The PDK used here is ASAP7 with modified .lib files: the timing, capacitance and power values were changed, while the .lef, .gds and wire RC files are unchanged. All results below are for the modified .lib, and differ from what the original PDK gives.

--- src/rtl/fwd_pkg.sv ---
// Shared encodings for the forwarding/hazard unit.
// Operand select codes and producer latency classes.
package fwd_pkg;

  localparam logic [1:0] FWD_RF  = 2'b00;
  localparam logic [1:0] FWD_WB  = 2'b01;
  localparam logic [1:0] FWD_MEM = 2'b10;

  localparam int LAT_ALU  = 0;
  localparam int LAT_LOAD = 1;

endpackage

--- src/rtl/hazard_scoreboard.sv ---
// Per-register countdown scoreboard.
// Tracks cycles until each pending result can be forwarded.
module hazard_scoreboard #(
  parameter int NREG = 32,
  parameter int AW   = 5,
  parameter int NSRC = 2,
  parameter int LW   = 3
) (
  input  logic            clk,
  input  logic            rst_n,
  input  logic            wr_en,
  input  logic [AW-1:0]   wr_idx,
  input  logic [LW-1:0]   wr_lat,
  input  logic [AW-1:0]   rd_idx [NSRC],
  output logic [NSRC-1:0] rd_busy,
  output logic [NREG-1:0] busy_out
);

  logic [LW-1:0] cnt_q [NREG];
  logic [LW-1:0] cnt_d [NREG];

  always_comb begin
    for (int r = 0; r < NREG; r++) begin
      cnt_d[r] = (cnt_q[r] != '0) ? cnt_q[r] - LW'(1) : '0;
      if (wr_en && (wr_idx == AW'(r)))
        cnt_d[r] = wr_lat;
    end
    // x0 never holds a pending value
    cnt_d[0] = '0;
  end

  always_ff @(posedge clk) begin
    for (int r = 0; r < NREG; r++) begin
      if (!rst_n) cnt_q[r] <= '0;
      else        cnt_q[r] <= cnt_d[r];
    end
  end

  always_comb begin
    for (int r = 0; r < NREG; r++)
      busy_out[r] = (cnt_q[r] != '0);
  end

  always_comb begin
    for (int k = 0; k < NSRC; k++)
      rd_busy[k] = busy_out[rd_idx[k]];
  end

endmodule

--- src/rtl/fwd_hazard_unit.sv ---
// EX operand forwarding, ID load-use stall and hazard statistics.
// Sits between ID/EX control and the EX operand muxes.
module fwd_hazard_unit
  import fwd_pkg::*;
#(
  parameter int NREG = 32,
  parameter int AW   = 5,
  parameter int NSRC = 2,
  parameter int LW   = 3,
  parameter int SCW  = 16
) (
  input  logic                 ip_clk,
  input  logic                 ip_rst_n,
  input  logic                 ip_id_valid,
  input  logic [NSRC*AW-1:0]   ip_id_rs,
  input  logic [AW-1:0]        ip_id_rd,
  input  logic                 ip_id_regwrite,
  input  logic [LW-1:0]        ip_id_lat,
  input  logic                 ip_flush,
  input  logic [NSRC*AW-1:0]   ip_ex_rs,
  input  logic [AW-1:0]        ip_exmem_rd,
  input  logic                 ip_exmem_regwrite,
  input  logic                 ip_exmem_fwd_ok,
  input  logic [AW-1:0]        ip_memwb_rd,
  input  logic                 ip_memwb_regwrite,
  output logic                 op_stall,
  output logic [NSRC*2-1:0]    op_fwd_sel,
  output logic [NREG-1:0]      op_busy,
  output logic                 op_err,
  output logic [SCW-1:0]       op_stall_cnt
);

  logic [AW-1:0]   id_rs [NSRC];
  logic [AW-1:0]   ex_rs [NSRC];
  logic [NSRC-1:0] src_busy;
  logic [NSRC-1:0] viol;
  logic            issue;
  logic            err_q, err_d;
  logic [SCW-1:0]  stall_q, stall_d;

  always_comb begin
    for (int k = 0; k < NSRC; k++) begin
      id_rs[k] = ip_id_rs[k*AW +: AW];
      ex_rs[k] = ip_ex_rs[k*AW +: AW];
    end
  end

  hazard_scoreboard #(
    .NREG (NREG),
    .AW   (AW),
    .NSRC (NSRC),
    .LW   (LW)
  ) u_sb (
    .clk      (ip_clk),
    .rst_n    (ip_rst_n),
    .wr_en    (issue),
    .wr_idx   (ip_id_rd),
    .wr_lat   (ip_id_lat),
    .rd_idx   (id_rs),
    .rd_busy  (src_busy),
    .busy_out (op_busy)
  );

  assign op_stall = ip_id_valid & ~ip_flush & (|src_busy);
  assign issue    = ip_id_valid & ~op_stall & ~ip_flush
                  & ip_id_regwrite & (ip_id_rd != '0);

  always_comb begin
    op_fwd_sel = '0;
    viol       = '0;
    for (int k = 0; k < NSRC; k++) begin
      logic mem_hit;
      logic wb_hit;
      mem_hit = ip_exmem_regwrite && (ip_exmem_rd != '0)
             && (ip_exmem_rd == ex_rs[k]);
      wb_hit  = ip_memwb_regwrite && (ip_memwb_rd != '0)
             && (ip_memwb_rd == ex_rs[k]);
      // a not-yet-ready EX/MEM producer shadows any older MEM/WB copy
      unique case (1'b1)
        mem_hit &&  ip_exmem_fwd_ok: op_fwd_sel[2*k +: 2] = FWD_MEM;
        mem_hit && !ip_exmem_fwd_ok: viol[k] = 1'b1;
        !mem_hit && wb_hit:          op_fwd_sel[2*k +: 2] = FWD_WB;
        default: ;
      endcase
    end
  end

  assign err_d   = err_q | (|viol);
  assign stall_d = (op_stall && (stall_q != '1))
                 ? stall_q + SCW'(1) : stall_q;

  always_ff @(posedge ip_clk) begin
    if (!ip_rst_n) begin
      err_q   <= 1'b0;
      stall_q <= '0;
    end else begin
      err_q   <= err_d;
      stall_q <= stall_d;
    end
  end

  assign op_err       = err_q;
  assign op_stall_cnt = stall_q;

endmodule

--- config.mk ---
export PLATFORM = asap7
export DESIGN_NAME = fwd_hazard_unit
export DESIGN_NICKNAME = d
export VERILOG_FILES = /design/src/rtl/fwd_pkg.sv /design/src/rtl/hazard_scoreboard.sv /design/src/rtl/fwd_hazard_unit.sv
export SDC_FILE = /design/constraint.sdc
export NUM_CORES = 1
export LEC_CHECK = 0
export ABC_AREA = 1
export BC_NLDM_LIB_FILES = /design/modified/asap7sc7p5t_AO_RVT_FF_nldm_211120.lib /design/modified/asap7sc7p5t_INVBUF_RVT_FF_nldm_220122.lib /design/modified/asap7sc7p5t_OA_RVT_FF_nldm_211120.lib /design/modified/asap7sc7p5t_SIMPLE_RVT_FF_nldm_211120.lib /design/modified/asap7sc7p5t_SEQ_RVT_FF_nldm_220123.lib
export BUFFER_PORTS_ARGS = -buffer_cell BUFx4_ASAP7_75t_R
export CORE_UTILIZATION = 55
export CORNER = BC
export DETAILED_ROUTE_END_ITERATION = 8
export PLACE_DENSITY = 0.77
export SETUP_SLACK_MARGIN = 50.0
export SLEW_MARGIN = 5
export SYNTH_ARGS = -nofsm -noshare
export SYNTH_HDL_FRONTEND = slang
export SYNTH_SLANG_ARGS = --single-unit
--- constraint.sdc ---
# times in ps, capacitances in fF
create_clock -name ip_clk -period 230 [get_ports ip_clk]
set_input_delay 46 -clock ip_clk [delete_from_list [all_inputs] [get_ports ip_clk]]
set_output_delay 46 -clock ip_clk [all_outputs]
set_load 0.5 [all_outputs]
--- asap7_excerpts/config.mk ---
# Excerpt of asap7/config.mk
# A value set with ?= is a default, which the design's own settings replace.
export DONT_USE_CELLS          = *x1p*_ASAP7* *xp*_ASAP7*
export DONT_USE_CELLS          += SDF* ICG*
export IO_PLACER_H             ?= M4
export IO_PLACER_V             ?= M5
export MIN_ROUTING_LAYER       ?= M2
export MIN_CLK_ROUTING_LAYER   ?= M4
export MAX_ROUTING_LAYER       ?= M7
--- asap7_excerpts/tech.lef ---
# Excerpt of asap7/lef/asap7_tech_1x_201209.lef
LAYER M2
  TYPE ROUTING ;
  DIRECTION HORIZONTAL ;
  WIDTH 0.018 ;
  PITCH 0.045 0.036 ;
END M2
LAYER M3
  TYPE ROUTING ;
  DIRECTION VERTICAL ;
  PITCH 0.036 ;
  WIDTH 0.018 ;
END M3
LAYER M4
  TYPE ROUTING ;
  DIRECTION HORIZONTAL ;
  PITCH 0.048 ;
  WIDTH 0.024 ;
END M4
LAYER M5
  TYPE ROUTING ;
  DIRECTION VERTICAL ;
  PITCH 0.048 ;
  WIDTH 0.024 ;
END M5
LAYER M6
  TYPE ROUTING ;
  DIRECTION HORIZONTAL ;
  PITCH 0.064 ;
  WIDTH 0.032 ;
END M6
LAYER M7
  TYPE ROUTING ;
  DIRECTION VERTICAL ;
  PITCH 0.064 ;
  WIDTH 0.032 ;
  TYPE ROUTING ;
  DIRECTION VERTICAL ;
END M7
# Excerpt of asap7/lef/asap7sc7p5t_28_R_1x_220121a.lef
SITE asap7sc7p5t
  CLASS CORE ;
  SIZE 0.054 BY 0.270 ;
END asap7sc7p5t
--- asap7_excerpts/setRC.tcl ---
# Excerpt of asap7/setRC.tcl
# kohm/um and fF/um, for estimates until the routed wires are extracted.
set_layer_rc -layer M2 -resistance 4.62311E-02 -capacitance 1.84542E-01
set_layer_rc -layer M3 -resistance 3.63251E-02 -capacitance 1.53955E-01
set_layer_rc -layer M4 -resistance 2.03083E-02 -capacitance 1.89434E-01
set_layer_rc -layer M5 -resistance 1.93005E-02 -capacitance 1.71593E-01
set_layer_rc -layer M6 -resistance 1.18619E-02 -capacitance 1.76146E-01
set_layer_rc -layer M7 -resistance 1.25311E-02 -capacitance 1.47030E-01
set_wire_rc -signal -resistance 3.23151E-02 -capacitance 1.73323E-01
set_wire_rc -clock -resistance 5.13971E-02 -capacitance 1.44549E-01
--- asap7_excerpts/modified/cells.lib ---
/* modified .lib: these are not the original PDK's values */
/* Excerpt of the modified library that the flow read. Cells: for some kinds of gate, the type with
   the most instances after synthesis of the first run. It also covers part of the worst setup path
   after layout of the first run. Some of that path's arcs have their delay table, with only the
   index points near the path's slews and loads. The other tables are samples, cut to their first
   index points. Units and nominal conditions, the same in each file, are given once. Other cells,
   attributes and tables are omitted. */
/* /design/modified/asap7sc7p5t_AO_RVT_FF_nldm_211120.lib (modified) */
library (asap7sc7p5t_AO_RVT_FF_nldm_211120) {
  delay_model : table_lookup;
  capacitive_load_unit (1,ff);
  leakage_power_unit : "1pW";
  time_unit : "1ps";
  voltage_unit : "1V";
  input_threshold_pct_fall : 50;
  input_threshold_pct_rise : 50;
  nom_voltage : 0.77;
  output_threshold_pct_fall : 50;
  output_threshold_pct_rise : 50;
  slew_lower_threshold_pct_fall : 10;
  slew_lower_threshold_pct_rise : 10;
  slew_upper_threshold_pct_fall : 90;
  slew_upper_threshold_pct_rise : 90;
  lu_table_template (delay_template_7x7_x1) {
    variable_1 : input_net_transition;
    variable_2 : total_output_net_capacitance;
  }
  power_lut_template (power_template_7x7_x1) {
    variable_1 : input_transition_time;
    variable_2 : total_output_net_capacitance;
  }
  cell (AO31x2_ASAP7_75t_R) {
    area : 0.23328;
    pin (Y) {
      direction : output;
      function : "(A1 * A2 * A3) + (B)";
      timing () {
        related_pin : "A2";
        timing_sense : positive_unate;
        timing_type : combinational;
        cell_fall (delay_template_7x7_x1) {
          index_1 ("5, 10, 20");
          index_2 ("1.44, 2.88");
          values ( \
            "8.9913, 10.3994", \
            "9.74387, 11.1515", \
            "11.0558, 12.4732" \
          );
        }
      }
    }
    pin (A1) {
      direction : input;
      capacitance : 1.00165;
    }
    pin (A2) {
      direction : input;
      capacitance : 0.937713;
    }
    pin (A3) {
      direction : input;
      capacitance : 0.929556;
    }
    pin (B) {
      direction : input;
      capacitance : 0.806737;
    }
  }
  cell (AOI21x1_ASAP7_75t_R) {
    area : 0.11664;
    leakage_power () {
      value : 59.7865;
    }
    pin (Y) {
      direction : output;
      function : "(!A1 * !B) + (!A2 * !B)";
      internal_power () {
        related_pin : "B";
        when : "(!A1 * !A2)";
        rise_power (power_template_7x7_x1) {
          index_1 ("5, 10, 20");
          index_2 ("0.36, 0.72, 1.44");
          values ( \
            "0.5684, 0.576769, 0.585466", \
            "0.558835, 0.563477, 0.571667", \
            "0.566263, 0.567924, 0.570904" \
          );
        }
      }
    }
    pin (A1) {
      direction : input;
      capacitance : 1.00423;
    }
    pin (A2) {
      direction : input;
      capacitance : 0.882714;
    }
    pin (B) {
      direction : input;
      capacitance : 1.00571;
    }
  }
}
/* /design/modified/asap7sc7p5t_INVBUF_RVT_FF_nldm_220122.lib (modified) */
library (asap7sc7p5t_INVBUF_RVT_FF_nldm_211120) {
  lu_table_template (delay_template_7x7_x1) {
    variable_1 : input_net_transition;
    variable_2 : total_output_net_capacitance;
  }
  cell (BUFx2_ASAP7_75t_R) {
    area : 0.0729;
    leakage_power () {
      value : 73.9318;
    }
    pin (Y) {
      direction : output;
      function : "A";
    }
    pin (A) {
      direction : input;
      capacitance : 0.559731;
    }
  }
  cell (BUFx4f_ASAP7_75t_R) {
    area : 0.11664;
    pin (Y) {
      direction : output;
      function : "A";
      timing () {
        related_pin : "A";
        timing_sense : positive_unate;
        timing_type : combinational;
        cell_rise (delay_template_7x7_x1) {
          index_1 ("10, 20");
          index_2 ("2.88, 5.76, 11.52");
          values ( \
            "9.71306, 11.3197, 14.1998", \
            "11.5595, 13.1705, 16.038" \
          );
        }
      }
    }
    pin (A) {
      direction : input;
      capacitance : 1.05725;
    }
  }
  cell (INVx1_ASAP7_75t_R) {
    area : 0.04374;
    leakage_power () {
      value : 30.6592;
    }
    pin (Y) {
      direction : output;
      function : "!A";
    }
    pin (A) {
      direction : input;
      capacitance : 0.635856;
    }
  }
  cell (INVx2_ASAP7_75t_R) {
    area : 0.05832;
    pin (Y) {
      direction : output;
      function : "!A";
      timing () {
        related_pin : "A";
        timing_sense : negative_unate;
        timing_type : combinational;
        cell_fall (delay_template_7x7_x1) {
          index_1 ("5, 10, 20");
          index_2 ("2.88, 5.76");
          values ( \
            "3.90878, 6.04113", \
            "4.85116, 7.02866", \
            "6.20276, 8.91513" \
          );
        }
      }
    }
    pin (A) {
      direction : input;
      capacitance : 1.22802;
    }
  }
}
/* /design/modified/asap7sc7p5t_OA_RVT_FF_nldm_211120.lib (modified) */
library (asap7sc7p5t_OA_RVT_FF_nldm_211120) {
  lu_table_template (delay_template_7x7_x1) {
    variable_1 : input_net_transition;
    variable_2 : total_output_net_capacitance;
  }
  cell (OA21x2_ASAP7_75t_R) {
    area : 0.10206;
    leakage_power () {
      value : 170.486;
    }
    pin (Y) {
      direction : output;
      function : "(A1 * B) + (A2 * B)";
    }
    pin (A1) {
      direction : input;
      capacitance : 0.562705;
    }
    pin (A2) {
      direction : input;
      capacitance : 0.590126;
    }
    pin (B) {
      direction : input;
      capacitance : 0.579052;
    }
  }
  cell (OAI21x1_ASAP7_75t_R) {
    area : 0.11664;
    pin (Y) {
      direction : output;
      function : "(!A1 * !A2) + (!B)";
      timing () {
        related_pin : "A2";
        timing_sense : negative_unate;
        timing_type : combinational;
        cell_rise (delay_template_7x7_x1) {
          index_1 ("5, 10");
          index_2 ("0.72, 1.44");
          values ( \
            "5.03084, 6.27026", \
            "5.80598, 7.06299" \
          );
        }
      }
    }
    pin (A1) {
      direction : input;
      capacitance : 1.12768;
    }
    pin (A2) {
      direction : input;
      capacitance : 0.981817;
    }
    pin (B) {
      direction : input;
      capacitance : 1.25479;
    }
  }
}
/* /design/modified/asap7sc7p5t_SIMPLE_RVT_FF_nldm_211120.lib (modified) */
library (asap7sc7p5t_SIMPLE_RVT_FF_nldm_250407) {
  lu_table_template (delay_template_7x7) {
    variable_1 : input_net_transition;
    variable_2 : total_output_net_capacitance;
  }
  power_lut_template (power_template_7x7) {
    variable_1 : input_transition_time;
    variable_2 : total_output_net_capacitance;
  }
  cell (AND5x1_ASAP7_75t_R) {
    area : 0.11664;
    cell_leakage_power : 59.7412;
    leakage_power () {
      value : 59.7412;
    }
    pin (Y) {
      direction : output;
      function : "(A * B * C * D * E)";
      timing () {
        related_pin : "A";
        timing_sense : positive_unate;
        timing_type : combinational;
        cell_rise (delay_template_7x7) {
          index_1 ("5, 10, 20");
          index_2 ("5.76, 11.52, 23.04");
          values ( \
            "45.2664, 63.908, 99.5634", \
            "46.6139, 65.2422, 100.914", \
            "49.563, 68.2095, 103.871" \
          );
        }
      }
    }
    pin (A) {
      direction : input;
      capacitance : 0.469598;
    }
    pin (B) {
      direction : input;
      capacitance : 0.432462;
    }
    pin (C) {
      direction : input;
      capacitance : 0.43129;
    }
    pin (D) {
      direction : input;
      capacitance : 0.431022;
    }
    pin (E) {
      direction : input;
      capacitance : 0.465136;
    }
  }
  cell (NAND2x1_ASAP7_75t_R) {
    area : 0.08748;
    cell_leakage_power : 88.3576;
    leakage_power () {
      value : 88.3576;
    }
    pin (Y) {
      direction : output;
      function : "(!A) + (!B)";
      timing () {
        related_pin : "A";
        timing_sense : negative_unate;
        timing_type : combinational;
        cell_rise (delay_template_7x7) {
          index_1 ("10, 20, 40");
          index_2 ("1.44, 2.88, 5.76");
          values ( \
            "10.3815, 13.9474, 20.9307", \
            "13.3687, 17.0752, 24.0712", \
            "17.8111, 22.6405, 30.4759" \
          );
        }
      }
      internal_power () {
        related_pin : "B";
        rise_power (power_template_7x7) {
          index_1 ("5, 10");
          index_2 ("0.72, 1.44, 2.88");
          values ( \
            "0.471365, 0.515355, 0.555604", \
            "0.429913, 0.468079, 0.51247" \
          );
        }
      }
    }
    pin (A) {
      direction : input;
      capacitance : 1.02503;
    }
    pin (B) {
      direction : input;
      capacitance : 1.02652;
    }
  }
  cell (NOR2x1_ASAP7_75t_R) {
    area : 0.08748;
    cell_leakage_power : 31.1936;
    leakage_power () {
      value : 31.1936;
    }
    pin (Y) {
      direction : output;
      function : "(!A * !B)";
      timing () {
        related_pin : "A";
        timing_sense : negative_unate;
        timing_type : combinational;
        cell_rise (delay_template_7x7) {
          index_1 ("5, 10");
          index_2 ("0.72, 1.44, 2.88");
          values ( \
            "6.86443, 8.7756, 12.5136", \
            "8.09743, 10.0696, 13.8263" \
          );
        }
      }
    }
    pin (A) {
      direction : input;
      capacitance : 0.980496;
    }
    pin (B) {
      direction : input;
      capacitance : 0.993771;
    }
  }
  cell (OR2x2_ASAP7_75t_R) {
    area : 0.08748;
    cell_leakage_power : 116.411;
    leakage_power () {
      value : 116.411;
    }
    pin (Y) {
      direction : output;
      function : "(A) + (B)";
      timing () {
        related_pin : "A";
        timing_sense : positive_unate;
        timing_type : combinational;
        cell_rise (delay_template_7x7) {
          index_1 ("5, 10, 20");
          index_2 ("1.44, 2.88, 5.76");
          values ( \
            "12.8553, 14.9751, 18.712", \
            "14.26, 16.3742, 20.1181", \
            "16.9073, 19.0215, 22.7554" \
          );
        }
      }
    }
    pin (A) {
      direction : input;
      capacitance : 0.700425;
    }
    pin (B) {
      direction : input;
      capacitance : 0.697891;
    }
  }
  cell (TIELOx1_ASAP7_75t_R) {
    area : 0.04374;
    cell_leakage_power : 1.75863;
    leakage_power () {
      value : 1.75863;
    }
    pin (L) {
      direction : output;
      function : "0";
    }
  }
  cell (XOR2x2_ASAP7_75t_R) {
    area : 0.16038;
    cell_leakage_power : 184.532;
    leakage_power () {
      value : 184.532;
    }
    pin (Y) {
      direction : output;
      function : "(A * !B) + (!A * B)";
      timing () {
        related_pin : "A";
        timing_sense : non_unate;
        timing_type : combinational;
        cell_rise (delay_template_7x7) {
          index_1 ("5, 10, 20");
          index_2 ("1.44, 2.88, 5.76");
          values ( \
            "15.7255, 17.4855, 20.4814", \
            "16.7244, 18.4872, 21.4825", \
            "18.4616, 20.2259, 23.2231" \
          );
        }
      }
    }
    pin (A) {
      direction : input;
      capacitance : 0.955993;
    }
    pin (B) {
      direction : input;
      capacitance : 1.03847;
    }
  }
}
/* /design/modified/asap7sc7p5t_SEQ_RVT_FF_nldm_220123.lib (modified) */
library (asap7sc7p5t_SEQ_RVT_FF_nldm_220123) {
  lu_table_template (delay_template_7x7) {
    variable_1 : input_net_transition;
    variable_2 : total_output_net_capacitance;
  }
  power_lut_template (passive_power_template_7x1) {
    variable_1 : input_transition_time;
  }
  cell (DFFHQNx1_ASAP7_75t_R) {
    area : 0.2916;
    leakage_power () {
      value : 149.191;
    }
    pin (QN) {
      direction : output;
      function : "IQN";
      timing () {
        related_pin : "CLK";
        timing_sense : non_unate;
        timing_type : rising_edge;
        cell_fall (delay_template_7x7) {
          index_1 ("20, 40");
          index_2 ("1.44, 2.88, 5.76");
          values ( \
            "33.2275, 38.0181, 45.3734", \
            "36.4821, 41.2716, 48.6268" \
          );
        }
      }
    }
    pin (CLK) {
      direction : input;
      capacitance : 0.626412;
      internal_power () {
        when : "(!D * !QN)";
        fall_power (passive_power_template_7x1) {
          index_1 ("5, 10");
          values ( \
            "0.905123, 0.897817" \
          );
        }
      }
    }
    pin (D) {
      direction : input;
      capacitance : 0.74562;
    }
    ff (IQN,IQNN) {
      clocked_on : "CLK";
      next_state : "!D";
    }
  }
}
# results with the modified .lib
Word-level counts from Yosys, hierarchy flattened
Memory sizes are Yosys's and may differ from the RTL's. Cells that the tools add are included.

Magnitude comparators: 2. Eq/ne operators: 36. Muxes and demuxes: 104. Add/subtract/negate cells: 32. Bitwise logic cells: 41. Reductions and logical operators: 84.

Operators by type and width (number): $mux 3 (94); $reduce_bool 3->1 (32); $sub 3x1->3 const B (31); $eq 5x5->1 const B (16); $logic_and 1x1->1 (44); $eq 5x4->1 const B (8); $or 1x1->1 (33); $eq 5x3->1 const B (4); $eq 5x5->1 (4); $add 16x1->16 const B (1); $ne 16x16->1 const B (1); $reduce_bool 5->1 (3); $lt 5x6->1 const B (2); $bmux 1 s5 (2); $eq 5x2->1 const B (2); $pmux 2 s2 (2); $and 1x1->1 (6); $mux 1 (6); $eq 5x1->1 const B (1); $reduce_or 2->1 (2); $logic_not 1->1 (3); $not 1->1 (2).

Memories kept: 1. Word-level logic and storage cells: 302. Bits in writable memories: 96. Output and inout port bits: 54. Register bits after elaboration: 17. Input bits: 46.

Memory list: u_sb.cnt_q (depth 32, bits a word 3, rd ports 32, clocked after memory_dff 0, wr ports 32, line hazard_scoreboard.sv:19) `logic [LW-1:0] cnt_q [NREG];`.

Logic depth before layout (Yosys ltp)
Gate-level depths: netlist of the first run. An unclocked memory read counts as a cell.

Depth in word-level cells: 14. Depth in mapped cells: 15. Depth with buffers taken out: 12.

Hierarchy
Synthesis of the first run repeated with hierarchy kept, for this count alone.

Cell total of the unflattened synthesis: 953. Area total of the unflattened synthesis: 112.835 um^2.

By module, submodules not included: hazard_scoreboard (area an instance 89.929 um^2, cells an instance 760, sequential area each 27.119 um^2, instances 1); fwd_hazard_unit (area an instance 22.905 um^2, cells an instance 193, sequential area each 4.957 um^2, instances 1).

Least setup slack after synthesis of the first run
No wires, ideal clock.

Path kind: input to output. Start point: input port ip_id_rs[0]. End point: output port op_stall. Data required time: 184.0 ps. Path slack: 45.2 ps. Path buffers: 3. Arrival time: 138.8 ps. Stages on the path: 11. Cell sequence: BUFx3 INVx2 BUFx3 OA21x2 OAI21x1 OAI21x1 OAI22x1 AOI21x1 INVx1 AOI21x1 BUFx2.

Longest elaborated chain between the ends: 4.

Ends and longest elaborated chain: start, declared (line fwd_hazard_unit.sv:15) `input logic [NSRC*AW-1:0] ip_id_rs,`; $bmux 1 s5 (line hazard_scoreboard.sv:46) `rd_busy[k] = busy_out[rd_idx[k]];`; $mux 1 (implied by the code) (line hazard_scoreboard.sv:46); $reduce_or 2->1 (line fwd_hazard_unit.sv:64) `assign op_stall = ip_id_valid & ~ip_flush & (|src_busy);`; $and 1x1->1 (line fwd_hazard_unit.sv:64); end, declared (line fwd_hazard_unit.sv:26) `output logic op_stall,`.

Every way passes these cells. The select of a mux whose other input is x is not followed.

Cells and area after synthesis of the first run, for the excerpt's cell types
Instances and area: AOI21x1 (number 144, area 16.796 um^2); INVx1 (number 126, area 5.511 um^2); DFFHQNx1 (number 110, area 32.076 um^2); NAND2x1 (number 104, area 9.098 um^2); BUFx2 (number 54, area 3.937 um^2); OA21x2 (number 49, area 5.001 um^2); NOR2x1 (number 46, area 4.024 um^2); OAI21x1 (number 32, area 3.732 um^2); AND5x1 (number 24, area 2.799 um^2); OR2x2 (number 16, area 1.400 um^2); XOR2x2 (number 12, area 1.925 um^2); INVx2 (number 9, area 0.525 um^2); AO31x2 (number 3, area 0.700 um^2); TIELOx1 (number 1, area 0.044 um^2); types not in the excerpt (20) (number 323, area 43.273 um^2); all cells (number 1053, area 130.841 um^2).

Worst setup path after layout of the first run, arc by arc
With extracted wires. A load is pins plus wire; the timer also models wire resistance, so a delay can differ from the table's value at that load.

Path kind: register to output. Launch clock arrival: 36.0 ps.

Arcs: DFFHQNx1 (pins CLK -> QN, transitions rise -> fall, input wire delay 0.0 ps, slew at the input 20.1 ps, output load 2.41 fF, arc delay 36.3 ps, output arrival 72.4 ps); NAND2x1 (pins A -> Y, transitions fall -> rise, input wire delay 0.3 ps, slew at the input 19.1 ps, output load 2.66 fF, arc delay 16.1 ps, output arrival 88.8 ps); INVx1 (pins A -> Y, transitions rise -> fall, input wire delay 0.4 ps, slew at the input 20.7 ps, output load 2.95 fF, arc delay 9.1 ps, output arrival 98.3 ps); AO21x1 (pins A1 -> Y, transitions fall -> fall, input wire delay 0.3 ps, slew at the input 12.2 ps, output load 1.15 fF, arc delay 11.3 ps, output arrival 109.8 ps); AO31x2 (pins A2 -> Y, transitions fall -> fall, input wire delay 0.1 ps, slew at the input 6.3 ps, output load 1.16 fF, arc delay 8.9 ps, output arrival 118.8 ps); OAI21x1 (pins A2 -> Y, transitions fall -> rise, input wire delay 0.1 ps, slew at the input 4.0 ps, output load 0.98 fF, arc delay 5.3 ps, output arrival 124.3 ps); AOI21x1 (pins A2 -> Y, transitions rise -> fall, input wire delay 0.1 ps, slew at the input 8.1 ps, output load 1.41 fF, arc delay 5.1 ps, output arrival 129.4 ps); AOI21x1 (pins B -> Y, transitions fall -> rise, input wire delay 0.2 ps, slew at the input 7.3 ps, output load 2.25 fF, arc delay 7.8 ps, output arrival 137.4 ps); INVx2 (pins A -> Y, transitions rise -> fall, input wire delay 0.1 ps, slew at the input 11.8 ps, output load 3.42 fF, arc delay 5.1 ps, output arrival 142.7 ps); AOI21x1 (pins A1 -> Y, transitions fall -> rise, input wire delay 0.9 ps, slew at the input 8.0 ps, output load 1.96 fF, arc delay 7.0 ps, output arrival 150.6 ps); BUFx4f (pins A -> Y, transitions rise -> rise, input wire delay 0.2 ps, slew at the input 11.2 ps, output load 0.74 fF, arc delay 8.7 ps, output arrival 159.5 ps).

Arrival time: 159.6 ps. Data required time: 184.0 ps. Path slack: 24.4 ps.

# results with the modified .lib
==> results of run 1 <==
stage by stage:
step	worst slack, ps	hold slack [ps]	utilization
3_5_place_dp	20.8	27.0	0.598
3_3_place_gp	23.7	27.2	0.598
2_1_floorplan	50.6	26.3	-
4_1_cts	24.4	18.3	0.629
5_1_grt	17.4	18.1	0.666
6_report	24.4	19.4	0.666
flip-flops by register name (all words and copies together) (netlist names):
| signal | count |
|---|---|
| op_err | 1 |
| u_sb.cnt_q | 93 |
| op_stall_cnt | 16 |
worst max-delay path, delay by kind of cell, from the launching register on:
family,cells,cell delay (ps)
AO/OA/AOI/OAI,6,45
buffers and inverters,3,23
flip-flops,1,36
AND/OR/NAND/NOR,1,16
layout by cell type, fill, tap and decap left out, drive strengths merged:
cell / count
AOI21: 144
AO21: 117
AO31: 3
OR2: 16
TIELO: 1
NAND2: 122
AND5: 24
AOI211: 24
AND4: 2
OA211: 1
CKINVDC: 5
AND2: 3
DFFHQN: 110
AND3: 1
XNOR2: 11
OR5: 10
INV: 139
NAND3: 100
OAI22: 1
NOR3: 4
OR4: 2
XOR2: 12
BUF: 224
NOR2: 48
AOI22: 2
OA21: 49
OAI21: 32
power by group:
group | switching (uW) | total [uW] | internal [uW]
Sequential | 2.22 | 894 | 892
Combinational | 152 | 293 | 141
Clock | 321 | 474 | 153
Total | 475 | 1660 | 1190
per-layer routing:
| layer | track usage | vias to the layer above |
|---|---|---|
| M4 | 0.0253 | 80 |
| M1 | - | 3856 |
| M7 | 0 | - |
| M5 | 0.0205 | 0 |
| M3 | 0.222 | 630 |
| M2 | 0.256 | 5396 |
| M6 | 0 | 0 |
cell families after synthesis:
logic type      after synthesis  share of synthesized area
flops                       110                      0.245
simple gates                332                      0.302
other cells                   1                   0.000334
buf+inv                     214                      0.109
compound gates              373                      0.315
xor+xnor                     23                     0.0282
how the worst max path moves through the flow:
stage,slack [ps],end,from,depth (start not counted)
floorplan,51,op_stall,ip_id_rs[0],11
global placement,24,u_sb.cnt_q[6][10],ip_id_rs[6],12
detailed placement,21,u_sb.cnt_q[6][9],ip_id_rs[6],12
CTS,24,op_stall,u_sb.cnt_q[0][10],10
global route,17,op_stall,u_sb.cnt_q[0][9],10
finish,24,op_stall,u_sb.cnt_q[1][9],10
layout make-up:
| class | count | area [um^2] | area share |
|---|---|---|---|
| Multi-Input combinational cell | 728 | 85.3 | 0.550 |
| Clock buffer | 9 | 0.919 | 0.00592 |
| Timing Repair Buffer | 215 | 25.2 | 0.163 |
| Sequential cell | 110 | 32.2 | 0.208 |
| Inverter | 137 | 6.25 | 0.0403 |
| Tap cell | 112 | 3.27 | 0.0211 |
| Tie cell | 1 | 0.0437 | 0.000282 |
| Clock inverter | 7 | 1.85 | 0.0119 |
timing repair:
item,in CTS,in global routing
resized for setup,38,44
setup buffers,34,43
cloned,1,15
setup endpoints to repair,59,94
pin swaps,27,15
==> summary by stage, run 1 <==
Job
Max-cap violations in this run came to 0.

Cells and area
The relative area change from synthesis to final layout is 18.5%. The final cell area excluding filler cells is 155 um^2. 0 antenna diodes ended up in the layout. The count of cells in the finished layout, fillers not included, comes to 1319. The net count of the finished layout is about 1200. Of the cells placed in the final design, the portion with a size suffix greater than 1 is 0.316.

Counting the fill cells in the layout gives 1165.

Global route
The global-route wire length before repair is 4330 um. In the global route stage, overall resource usage came out at 0.108. The via count of the first global-routing pass came to 9004.

The maximum number of pins on one net before global-route repair is 36. The remaining global-route overflow is 0.

Timing
At the pin with the least slew margin, the transition time is 107 ps. The time the final worst path needs with I/O delays and setup is 206 ps. The final hold violation count came to 0. After routing, the total negative slack on setup checks comes to 0 ps. The number of pins with negative max-slew slack in the final report was 0. The timing-limited maximum frequency is 4860 MHz. For the final database, setup skew stands at 4.48 ps. Setup repair after global routing could not meet its margin everywhere.

The final setup violation count is 0. In this run the tightest slew margin relative to its limit is 0.666. The part of the cycle the worst path needs is 0.894.

Outcome
The run finished with clean final reports.

CTS
The maximum level of the CTS H-tree is 3. No sink is reached through more buffers than the 2 on the longest clock path. The clock tree root buffer cell is BUFx4. The clock latency on the worst-skew pair is 38 ps. The TritonCTS buffer count is 9.

The clock transition time at the flip-flop clock pins of the worst setup and hold paths is 21 ps. The TritonCTS clock tree is built. The number of buffers inserted for hold repair after clock tree synthesis is 0. The tree built by TritonCTS fans out to 110 sinks.

Floorplan
From left edge to right edge, the die measures 17.4 um. The core area is between 200 and 250 um^2. The number of top-level design ports is 100. The die is roughly 17 um tall. The starting density of the core is 0.562. The die covers slightly above 300 um^2.

The number of rows in the core area is 56.

Critical path
The maximum single-stage delay on the critical path is 36 ps. The worst register-to-register path has a depth of 14. The standard cell with the maximum stage delay on the critical path is DFFHQNx1. The highest net fanout along the worst path is 3. By instance count, the cell type seen most on the critical path is AOI21x1. Data on the critical path is required at its endpoint by 184 ps.

Data arrives at the worst endpoint at 160 ps. The worst register-to-register path begins at u_sb.cnt_q[0][9]. The worst setup path is captured at a primary output. Traced cell by cell, the critical path runs through NAND2x1, INVx1, AO21x1, AO31x2, OAI21x1, AOI21x1, AOI21x1, INVx2, AOI21x1, BUFx4f. The critical register-to-register path endpoint is u_sb.cnt_q[5][2]. The worst setup path is launched from a register. The slack of the worst reg-to-reg path is roughly 42 ps. The category of the most critical setup path is reg2out.

Pwr
The design draws 1660 uW. The leakage power figure is 0.106 uW. The worst vdd rail ir drop is 5.19 mV.

The power per unit of standard cell area is 10700 nW/um^2.

Detailed routing
The first detailed-routing pass ran for 6 iterations. Using the TritonRoute via totals, the vias-per-cell ratio works out to 7.55. The top routing layer in use is M5.

The M4 wire length is ~320 um. Detailed routing placed a total of 1430 um of wire on M3. In the final routing, the length of wire on M2 measures between 1000 and 1500 um.

The DRC violation total after the first TritonRoute iteration is 232. The via total after detailed routing is 9962. The antenna violation net count after detailed routing is 0. The remaining routing DRC violations is 0. Dividing the detail-routed wire length by the instance count gives around 2.2 um. For this block, the routed nets add up to a little under 3000 um of wire.

Synthesis
The post-synthesis net count is 1099. After synthesis, the mean cell area works out to approximately 0.12 um^2. By instance count, the leading cell after synthesis is AOI21x1. The number of distinct standard cells referenced by the synthesized netlist is 34. The async set-reset flop share out of synthesis is 0. The most area-hungry cell type in the Yosys netlist is DFFHQNx1. The most used flip-flop cell after synthesis is DFFHQNx1. The number of warnings reported in the yosys synthesis log is 1. By count the netlist is led by AOI21x1, INVx1, AO21x1. The cell area that synthesis handed to floorplanning was 131 um^2. Synthesis produced a netlist whose cell count is 1053. The area share of the largest cell type after synthesis is 0.245.

Counting flops and latches in the post-synthesis netlist gives between 100 and 150. The share of the Yosys chip area taken by registers is 0.245. By area the synthesized netlist is led by DFFHQNx1, AOI21x1, NAND3x1.

Worst hold path
The min-delay analysis places its worst path in the category in2reg. The hold path endpoint is op_err. The worst hold path begins at ip_exmem_fwd_ok. Counting instances, the worst hold path has a depth of 3.

Placement
Counting tap cells, the placed design contains a total of 1210 instances. The last weighted congestion value of the routability-driven placer is 0.566. In this run the tool buffered the top-level ports with 98 buffer cells. Once placement finished, the instance area stood at 139 um^2. The post-DP HPWL is between 1500 and 2000 um.
Power figures use the tool's default switching activity.
==> run 2, diff against run 1 <==
--- a/config.mk
+++ b/config.mk
@@ -10,6 +10,7 @@
 export BUFFER_PORTS_ARGS = -buffer_cell BUFx4_ASAP7_75t_R
 export CORE_UTILIZATION = 55
 export CORNER = BC
+export CTS_BUF_LIST = BUFx8_ASAP7_75t_R
 export DETAILED_ROUTE_END_ITERATION = 8
 export PLACE_DENSITY = 0.77
 export SETUP_SLACK_MARGIN = 50.0
==> constraint.sdc (replaced) <==
# times in ps, capacitances in fF
create_clock -name ip_clk -period 210 [get_ports ip_clk]
set_input_delay 42 -clock ip_clk [delete_from_list [all_inputs] [get_ports ip_clk]]
set_output_delay 42 -clock ip_clk [all_outputs]
set_load 0.5 [all_outputs]
# results with the modified .lib
==> run 2 against run 1 <==
  * Cell area grew 8.1%
  * Via count grew 3.2%
  * Register-to-register slack lost 25 ps
  * First-iteration DRC count shrank 39%
==> summary by stage, run 2 (synthesis results as in run 1) <==
Outcome
The run finished with clean final reports.

Critical path
The total buffers and inverters traversed by the critical path is 4 (+1). The category of the worst setup path launch point is a register. Walking the worst path, the cells encountered are NAND2x1, INVx1, NAND2x2, BUFx3, INVx2, AOI21x1, OAI21x1, AOI21x1, AOI22x1, AOI21x1, BUFx4f.

In this design, the critical path's most frequently occurring cell is AOI21x1. The slack of the worst reg-to-reg path is 18 ps (-25 ps). The arrival time at the worst endpoint was 153 ps (-7 ps).

The highest net fanout along the worst path was 3 (unchanged). By startpoint and endpoint, the worst setup path is classified as reg2out. The kind of cell adding the most delay to the critical path is flip-flops. The data required time at the worst endpoint came to 168 ps (-16 ps). The endpoint kind of the worst setup timing path is a primary output.

The slowest stage of the critical path belongs to the cell DFFHQNx1. The maximum single-stage delay on the critical path is 34 ps (-2 ps).

Cells and area
The register with the most flip-flops in the final layout is u_sb.cnt_q. The final standard cell utilization of the core is 0.720 (+0.0539). Leaving out fill and tap cells, the most frequent cell in the layout is AOI21x1.

The library cells used most frequently in the layout, excluding fill and tap cells, are AOI21x1, INVx1, AO21x1. The number of nets in the final layout is 1294 (+3.7%). The flip-flop count of the largest register, all copies and words added is 93 (unchanged). The relative area change from synthesis to final layout is 28.1%. The number of fillers in the final layout came to 1067 (-8.4%).

The number of antenna cells inserted was 0 (unchanged). The share of final-layout standard cells stronger than drive strength 1 is 0.387 (+0.0714).

Global route
The total global-route track usage came to 0.116 (+0.00749). The maximum number of pins on one net before global-route repair came to 38 (+5.6%). The via count of the first global-routing pass is 9171 (+1.9%). The global-route wire length before repair is 4560 um (+5.4%). The remaining global-route overflow came to 0 (unchanged).

Detailed routing
The antenna violation net count after detailed routing is 0 (unchanged). The length of routed wiring on M2 was 1040 um (-2.6%). The via count normalized by instance count is 7.53 (-0.30%).

The number of optimization iterations in the first detailed-route pass came to 4 (-2). The M3 wire length came to 1580 um (+11%). The routed wire length per instance came to 2.22 um (+1.4%). The remaining routing DRC violations is 0 (unchanged). The total routed wirelength was 3030 um (+5.0%). The DRC violation total after the first TritonRoute iteration was 141 (-39%). The via total after detailed routing is 10300 (+3.2%).

The M4 wire length is 334 um (+6.0%).

Floorplan
The core area was 233 um^2 (unchanged). The overall die width was 17.4 um (unchanged). The number of rows in the core area is 56 (unchanged).

The die area is 304 um^2 (unchanged). The floorplan die height came to 17.4 um (unchanged). The number of top-level design ports is 100 (unchanged). The starting density of the core came to 0.562 (unchanged).

Timing
The maximum clock skew at final layout came to 3.93 ps (-0.559 ps). Setup repair after global routing could not meet its margin everywhere. In the finished design, the share of the clock period the worst path needs comes to 0.928. The final setup violation count is 0 (unchanged).

The final hold violation count is 0 (unchanged). The timing-limited maximum frequency is between 5000 and 6000 MHz. The slew of the pin with the lowest slew margin is 127 ps (+20.5 ps). The routed design could run at a clock period as short as 195 ps. The relative max-transition margin is 0.602 (-0.0640). The setup total negative slack was 0 ps (unchanged). The number of pins with negative max-slew slack in the final report came to 0 (unchanged).

CTS
The deepest clock path buffer count was 2 (unchanged). The clock latency on the worst-skew pair is 32 ps (-6 ps). The clock transition time at the flip-flop clock pins of the worst setup and hold paths was 17 ps (-4 ps). The TritonCTS buffer count was 9 (unchanged). The number of buffers inserted for hold repair after clock tree synthesis came to 0 (unchanged). The maximum level of the CTS H-tree is 3 (unchanged). TritonCTS built the clock tree. The clock sink count was 110 (unchanged).

The clock tree root buffer cell is BUFx8.

Placement
The number of port buffers is 98 (unchanged). The last weighted congestion value of the routability-driven placer came to 0.574 (+1.4%). The post-DP HPWL is 1930 um (+2.3%).

Pwr
The leakage power figure is 0.120 uW (+13%). The worst vdd rail ir drop is 7.15 mV (+38%). The power per unit of standard cell area was 11700 nW/um^2 (+8.9%).

Job
The count of maximum capacitance violations is 0 (unchanged).

Worst hold path
The worst min-delay path class is in2reg.
[run 2: worst paths after layout]
check,from,endpoint,cells after the start
setup / recovery,u_sb.cnt_q[4][0],op_stall,11
setup reg to reg,u_sb.cnt_q[4][0],u_sb.cnt_q[7][7],16
hold reg to reg,op_stall_cnt[11],op_stall_cnt[11],1
hold / removal,ip_exmem_fwd_ok,op_err,3
[run 2: power by group]
group,total (uW),switching (uW),leakage [uW],internal (uW)
sequential,987,2.46,0.0183,984
clock,610,345,0.00169,265
combinational,357,188,0.100,169
total,1950,536,0.120,1420
[run 2: area by class of cell]
cell class                      instances  area, um^2  area share
Multi-Input combinational cell        728        92.3       0.551
Sequential cell                       110        32.2       0.192
Timing Repair Buffer                  261        30.8       0.184
Inverter                              137        6.36      0.0379
Tap cell                              112        3.27      0.0195
Clock buffer                            9        1.57     0.00939
Clock inverter                          7        1.09     0.00652
Tie cell                                1      0.0437    0.000261
[run 2: layer usage]
metal  up-vias  global-route usage  share of wire
M1        3902                   -              -
M2        5644               0.273           0.34
M3         649               0.238           0.52
M4          84              0.0227           0.11
M5           0              0.0258          0.027
M6           0                   0              0
M7           -                   0              0
[run 2: repair_timing]
item                                    in CTS  in global routing
endpoints found under the setup margin     128                131
pin swaps                                   34                 61
gates resized for setup                    124                 53
setup buffers                               56                 45
cloned                                      14                  7
hold endpoints to repair                     0                  0
[run 2: tightest hold or removal path, delay by kind of cell]
family	cells	cell delay, ps
buffers and inverters	1	11
AO/OA/AOI/OAI	2	11
[run 2: stage by stage]
| stage | std cells | hold WS, ps | power, uW | instance area, um^2 | worst slack, ps |
|---|---|---|---|---|---|
| after global placement | 1227 | 27.0 | 1310 | 145 | 17.6 |
| after floorplan | 1053 | 26.3 | 1260 | 137 | 40.5 |
| after CTS | 1313 | 22.3 | 1930 | 160 | 16.2 |
| final | 1365 | 23.4 | 1950 | 168 | 15.2 |
| after detailed placement | 1227 | 27.1 | 1310 | 145 | 16.7 |
| after global routing | 1365 | 22.8 | 1980 | 168 | 9.41 |
==> run 3, diff against run 2 <==
--- a/config.mk
+++ b/config.mk
@@ -12,7 +12,7 @@
 export CORNER = BC
 export CTS_BUF_LIST = BUFx8_ASAP7_75t_R
 export DETAILED_ROUTE_END_ITERATION = 8
-export PLACE_DENSITY = 0.77
+export PLACE_DENSITY_LB_ADDON = 0.15
 export SETUP_SLACK_MARGIN = 50.0
 export SLEW_MARGIN = 5
 export SYNTH_ARGS = -nofsm -noshare
# results with the modified .lib
==> run 3 against run 2 <==
  * Flip-flop and latch count did not move
  * First-iteration DRC count rose by 32%
  * Largest power group unchanged
  * Final cell count fell by 0.73%
  * Sequential power barely moved
  * Count of clock-buffer cells in the layout did not move
  * Sequential share of layout area fell by 0.084 points
  * Critical path type unchanged
  * Global-route usage rose by 0.15 points
  * Utilization rose by 0.35 points
  * Setup slack improved by 0.15 ps
  * Total power barely moved
  * Worst hold slack got worse by 0.72 ps
  * Highest routed layer unchanged
==> summary by stage, run 3 (synthesis results as in run 1) <==
Global route
The global-route wire length before repair is 4640 um (+1.7%). The total global-route track usage is 0.117 (+0.00153). The maximum number of pins on one net before global-route repair is 37 (-2.6%). The remaining global-route overflow was 0 (unchanged). The via count of the first global-routing pass is 9207 (+0.39%).

Pwr
The leakage power figure was 0.120 uW (+0.15%). The portion of total power attributed to the clock network is 0.314 (+0.002). The internal cell power is 1420 uW (-0.18%).

The power per unit of standard cell area came to 11600 nW/um^2 (-0.54%). The switching share of power is 0.275 (+0.000847). The worst vdd rail ir drop is 5.47 mV (-23%). The combinational fraction of design power was 0.180 (-0.003). The power spent charging and discharging nets came to 537 uW (+0.25%). The proportion of power drawn by flip-flops and latches is 0.505 (about the same).

Detailed routing
The antenna violation net count after detailed routing is 0 (unchanged). The via count normalized by instance count is 7.41 (-1.6%). The number of optimization iterations in the first detailed-route pass is 4 (unchanged). The DRC violation total after the first TritonRoute iteration came to 186 (+32%).

The total routed wirelength is 2920 um (-3.7%). The remaining routing DRC violations is 0 (unchanged). The routed wire length per instance is 2.16 um (-2.9%). The via total after detailed routing came to 10000 (-2.3%).

Floorplan
The number of rows in the core area came to 56 (unchanged). The overall die width came to 17.4 um (unchanged). The number of top-level design ports is 100 (unchanged). The core area is 233 um^2 (unchanged). The starting density of the core is 0.562 (unchanged). The floorplan die height was 17.4 um (unchanged). The die area is 304 um^2 (unchanged).

Timing
The part of the cycle the worst path needs came to 0.927 (about the same). The final setup violation count is 0 (unchanged). The number of pins with negative max-slew slack in the final report is 0 (unchanged). The slew of the pin with the lowest slew margin is 141 ps (+13.4 ps). Setup repair after global routing could not meet its margin everywhere. The maximum clock skew at final layout is 3.41 ps (-0.518 ps). The final hold violation count was 0 (unchanged).

The time the final worst path needs with I/O delays and setup is 195 ps (-0.148 ps). The relative max-transition margin is 0.561 (-0.0419). The setup total negative slack came to 0 ps (unchanged).

The timing-limited maximum frequency was 5140 MHz (about the same).

Worst hold path
The launch point of the worst hold path is ip_exmem_fwd_ok. The worst hold path cell count is 3 (unchanged). The hold path endpoint is op_err. The worst hold path belongs to the class in2reg.

CTS
The clock sink count came to 110 (unchanged). The number of buffers inserted for hold repair after clock tree synthesis came to 0 (unchanged). The cell sitting at the root of the clock tree is a BUFx8. The TritonCTS clock tree is built. The clock latency on the worst-skew pair is 31 ps (about the same). The clock transition time at the flip-flop clock pins of the worst setup and hold paths came to 14 ps (-3 ps). The maximum level of the CTS H-tree was 3 (unchanged). The TritonCTS buffer count came to 9 (unchanged).

The deepest clock path buffer count is 2 (unchanged).

Outcome
The flow ran to the end, and the final reports show no timing, DRC or antenna violations.

Job
The count of maximum capacitance violations came to 0 (unchanged).

Critical path
STA classifies the critical path startpoint as a register. The depth of the worst register-to-register path is 14 (-2). The arrival time at the worst endpoint came to 153 ps (about the same). The critical register-to-register path endpoint is u_sb.cnt_q[6][10]. The highest net fanout along the worst path is 3 (unchanged). The data required time at the worst endpoint is 168 ps (about the same). The slack of the worst reg-to-reg path is 27 ps (+10 ps). STA classifies the critical path endpoint as a primary output. The worst reg2reg path startpoint is u_sb.cnt_q[4][0]. The category of the most critical setup path is reg2out.

Placement
The last weighted congestion value of the routability-driven placer was 0.556 (-3.1%). The number of port buffers is 98 (unchanged). The post-DP HPWL is 1930 um (about the same).

Cells and area
The leading cell type in the layout, fill and taps excluded is AOI21x1. The number of fillers in the final layout is 1150 (+7.8%). The flip-flop count of the largest register, all copies and words added is 93 (unchanged). Counting flops per register, the top entry is u_sb.cnt_q. The top cell types in the final layout, fill and taps aside, are AOI21x1, INVx1, AO21x1. The number of nets in the final layout is 1284 (-0.77%). From synthesis to final layout, the design area changed by 28.7%. The number of antenna cells inserted is 0 (unchanged).

The share of final-layout standard cells stronger than drive strength 1 is 0.395 (+0.00794). The final standard cell utilization of the core came to 0.724 (+0.00351).
==> run 3: cell count changes in the layout (fill, tap and decap cells not counted), moves of 3 or more <==
| cell | change |
|---|---|
| BUFx6f | -12 |
| NAND3x1 | -10 |
| NAND3x2 | +10 |
| BUFx4f | +3 |
| INVx1 | -3 |
| INVx3 | +3 |
==> run 3: how the worst max path moves through the flow <==
stage                                start                 to  slack, ps  depth (start not counted)
final                     u_sb.cnt_q[4][3]           op_stall         15                         10
after floorplan            op_stall_cnt[0]   op_stall_cnt[13]         40                         11
after detailed placement       ip_id_rd[2]   u_sb.cnt_q[5][7]         14                          9
after global routing      u_sb.cnt_q[4][3]           op_stall          9                         10
after global placement         ip_id_rd[2]  u_sb.cnt_q[0][10]         15                          9
after CTS                 u_sb.cnt_q[4][3]           op_stall         18                         10
==> run 3: power by group through the flow <==
stage	combinational, uW	sequential (uW)	clock (uW)
after floorplan	244	1020	0
after global routing	364	986	636
after detailed placement	289	1020	0
after CTS	337	988	616
final	352	987	614
after global placement	288	1020	0
==> run 3: layout make-up <==
type / count / area, um^2 / share of cell area
Multi-Input combinational cell: 728 / 93.9 / 0.558
Sequential cell: 110 / 32.2 / 0.191
Timing Repair Buffer: 251 / 29.7 / 0.176
Inverter: 137 / 6.40 / 0.0380
Tap cell: 112 / 3.27 / 0.0194
Clock buffer: 9 / 1.57 / 0.00935
Clock inverter: 7 / 1.34 / 0.00796
Tie cell: 1 / 0.0437 / 0.000260
==> run 3: metal layers <==
layer | track usage | wire (um) | up-vias
M7 | 0 | 0 | -
M6 | 0 | 0 | 0
M5 | 0.0253 | 74 | 0
M4 | 0.0202 | 275 | 72
M3 | 0.239 | 1480 | 572
M2 | 0.283 | 1090 | 5520
M1 | - | - | 3874
==> run 3: per-stage QoR <==
stage / setup WS [ps] / power, uW / area, um^2 / std cells / hold WS [ps]
floorplan: 40.5 / 1260 / 137 / 1053 / 26.3
global placement: 15.5 / 1310 / 144 / 1221 / 26.9
detailed placement: 14.3 / 1310 / 144 / 1221 / 27.1
CTS: 17.8 / 1940 / 161 / 1327 / 22.0
global route: 8.69 / 1990 / 168 / 1355 / 22.4
finish: 15.4 / 1950 / 168 / 1355 / 22.7
==> run 3: worst max-delay path, cell delays in order, from the launching register on <==
cell      delay [ps]
DFFHQNx1          38
NAND2x1           13
INVx1             10
NAND2x2           11
OAI21x1            5
AOI21x1            7
OAI21x1            5
AOI21x1            6
AOI22x1            8
AOI21x1            8
BUFx4f             9
==> run 3: what timing repair did <==
| action | 4_1_cts | 5_1_grt |
|---|---|---|
| cloned | 19 | 1 |
| pin swaps | 53 | 45 |
| setup buffers | 71 | 27 |
| gates resized for setup | 128 | 55 |
| endpoints found under the setup margin | 124 | 128 |
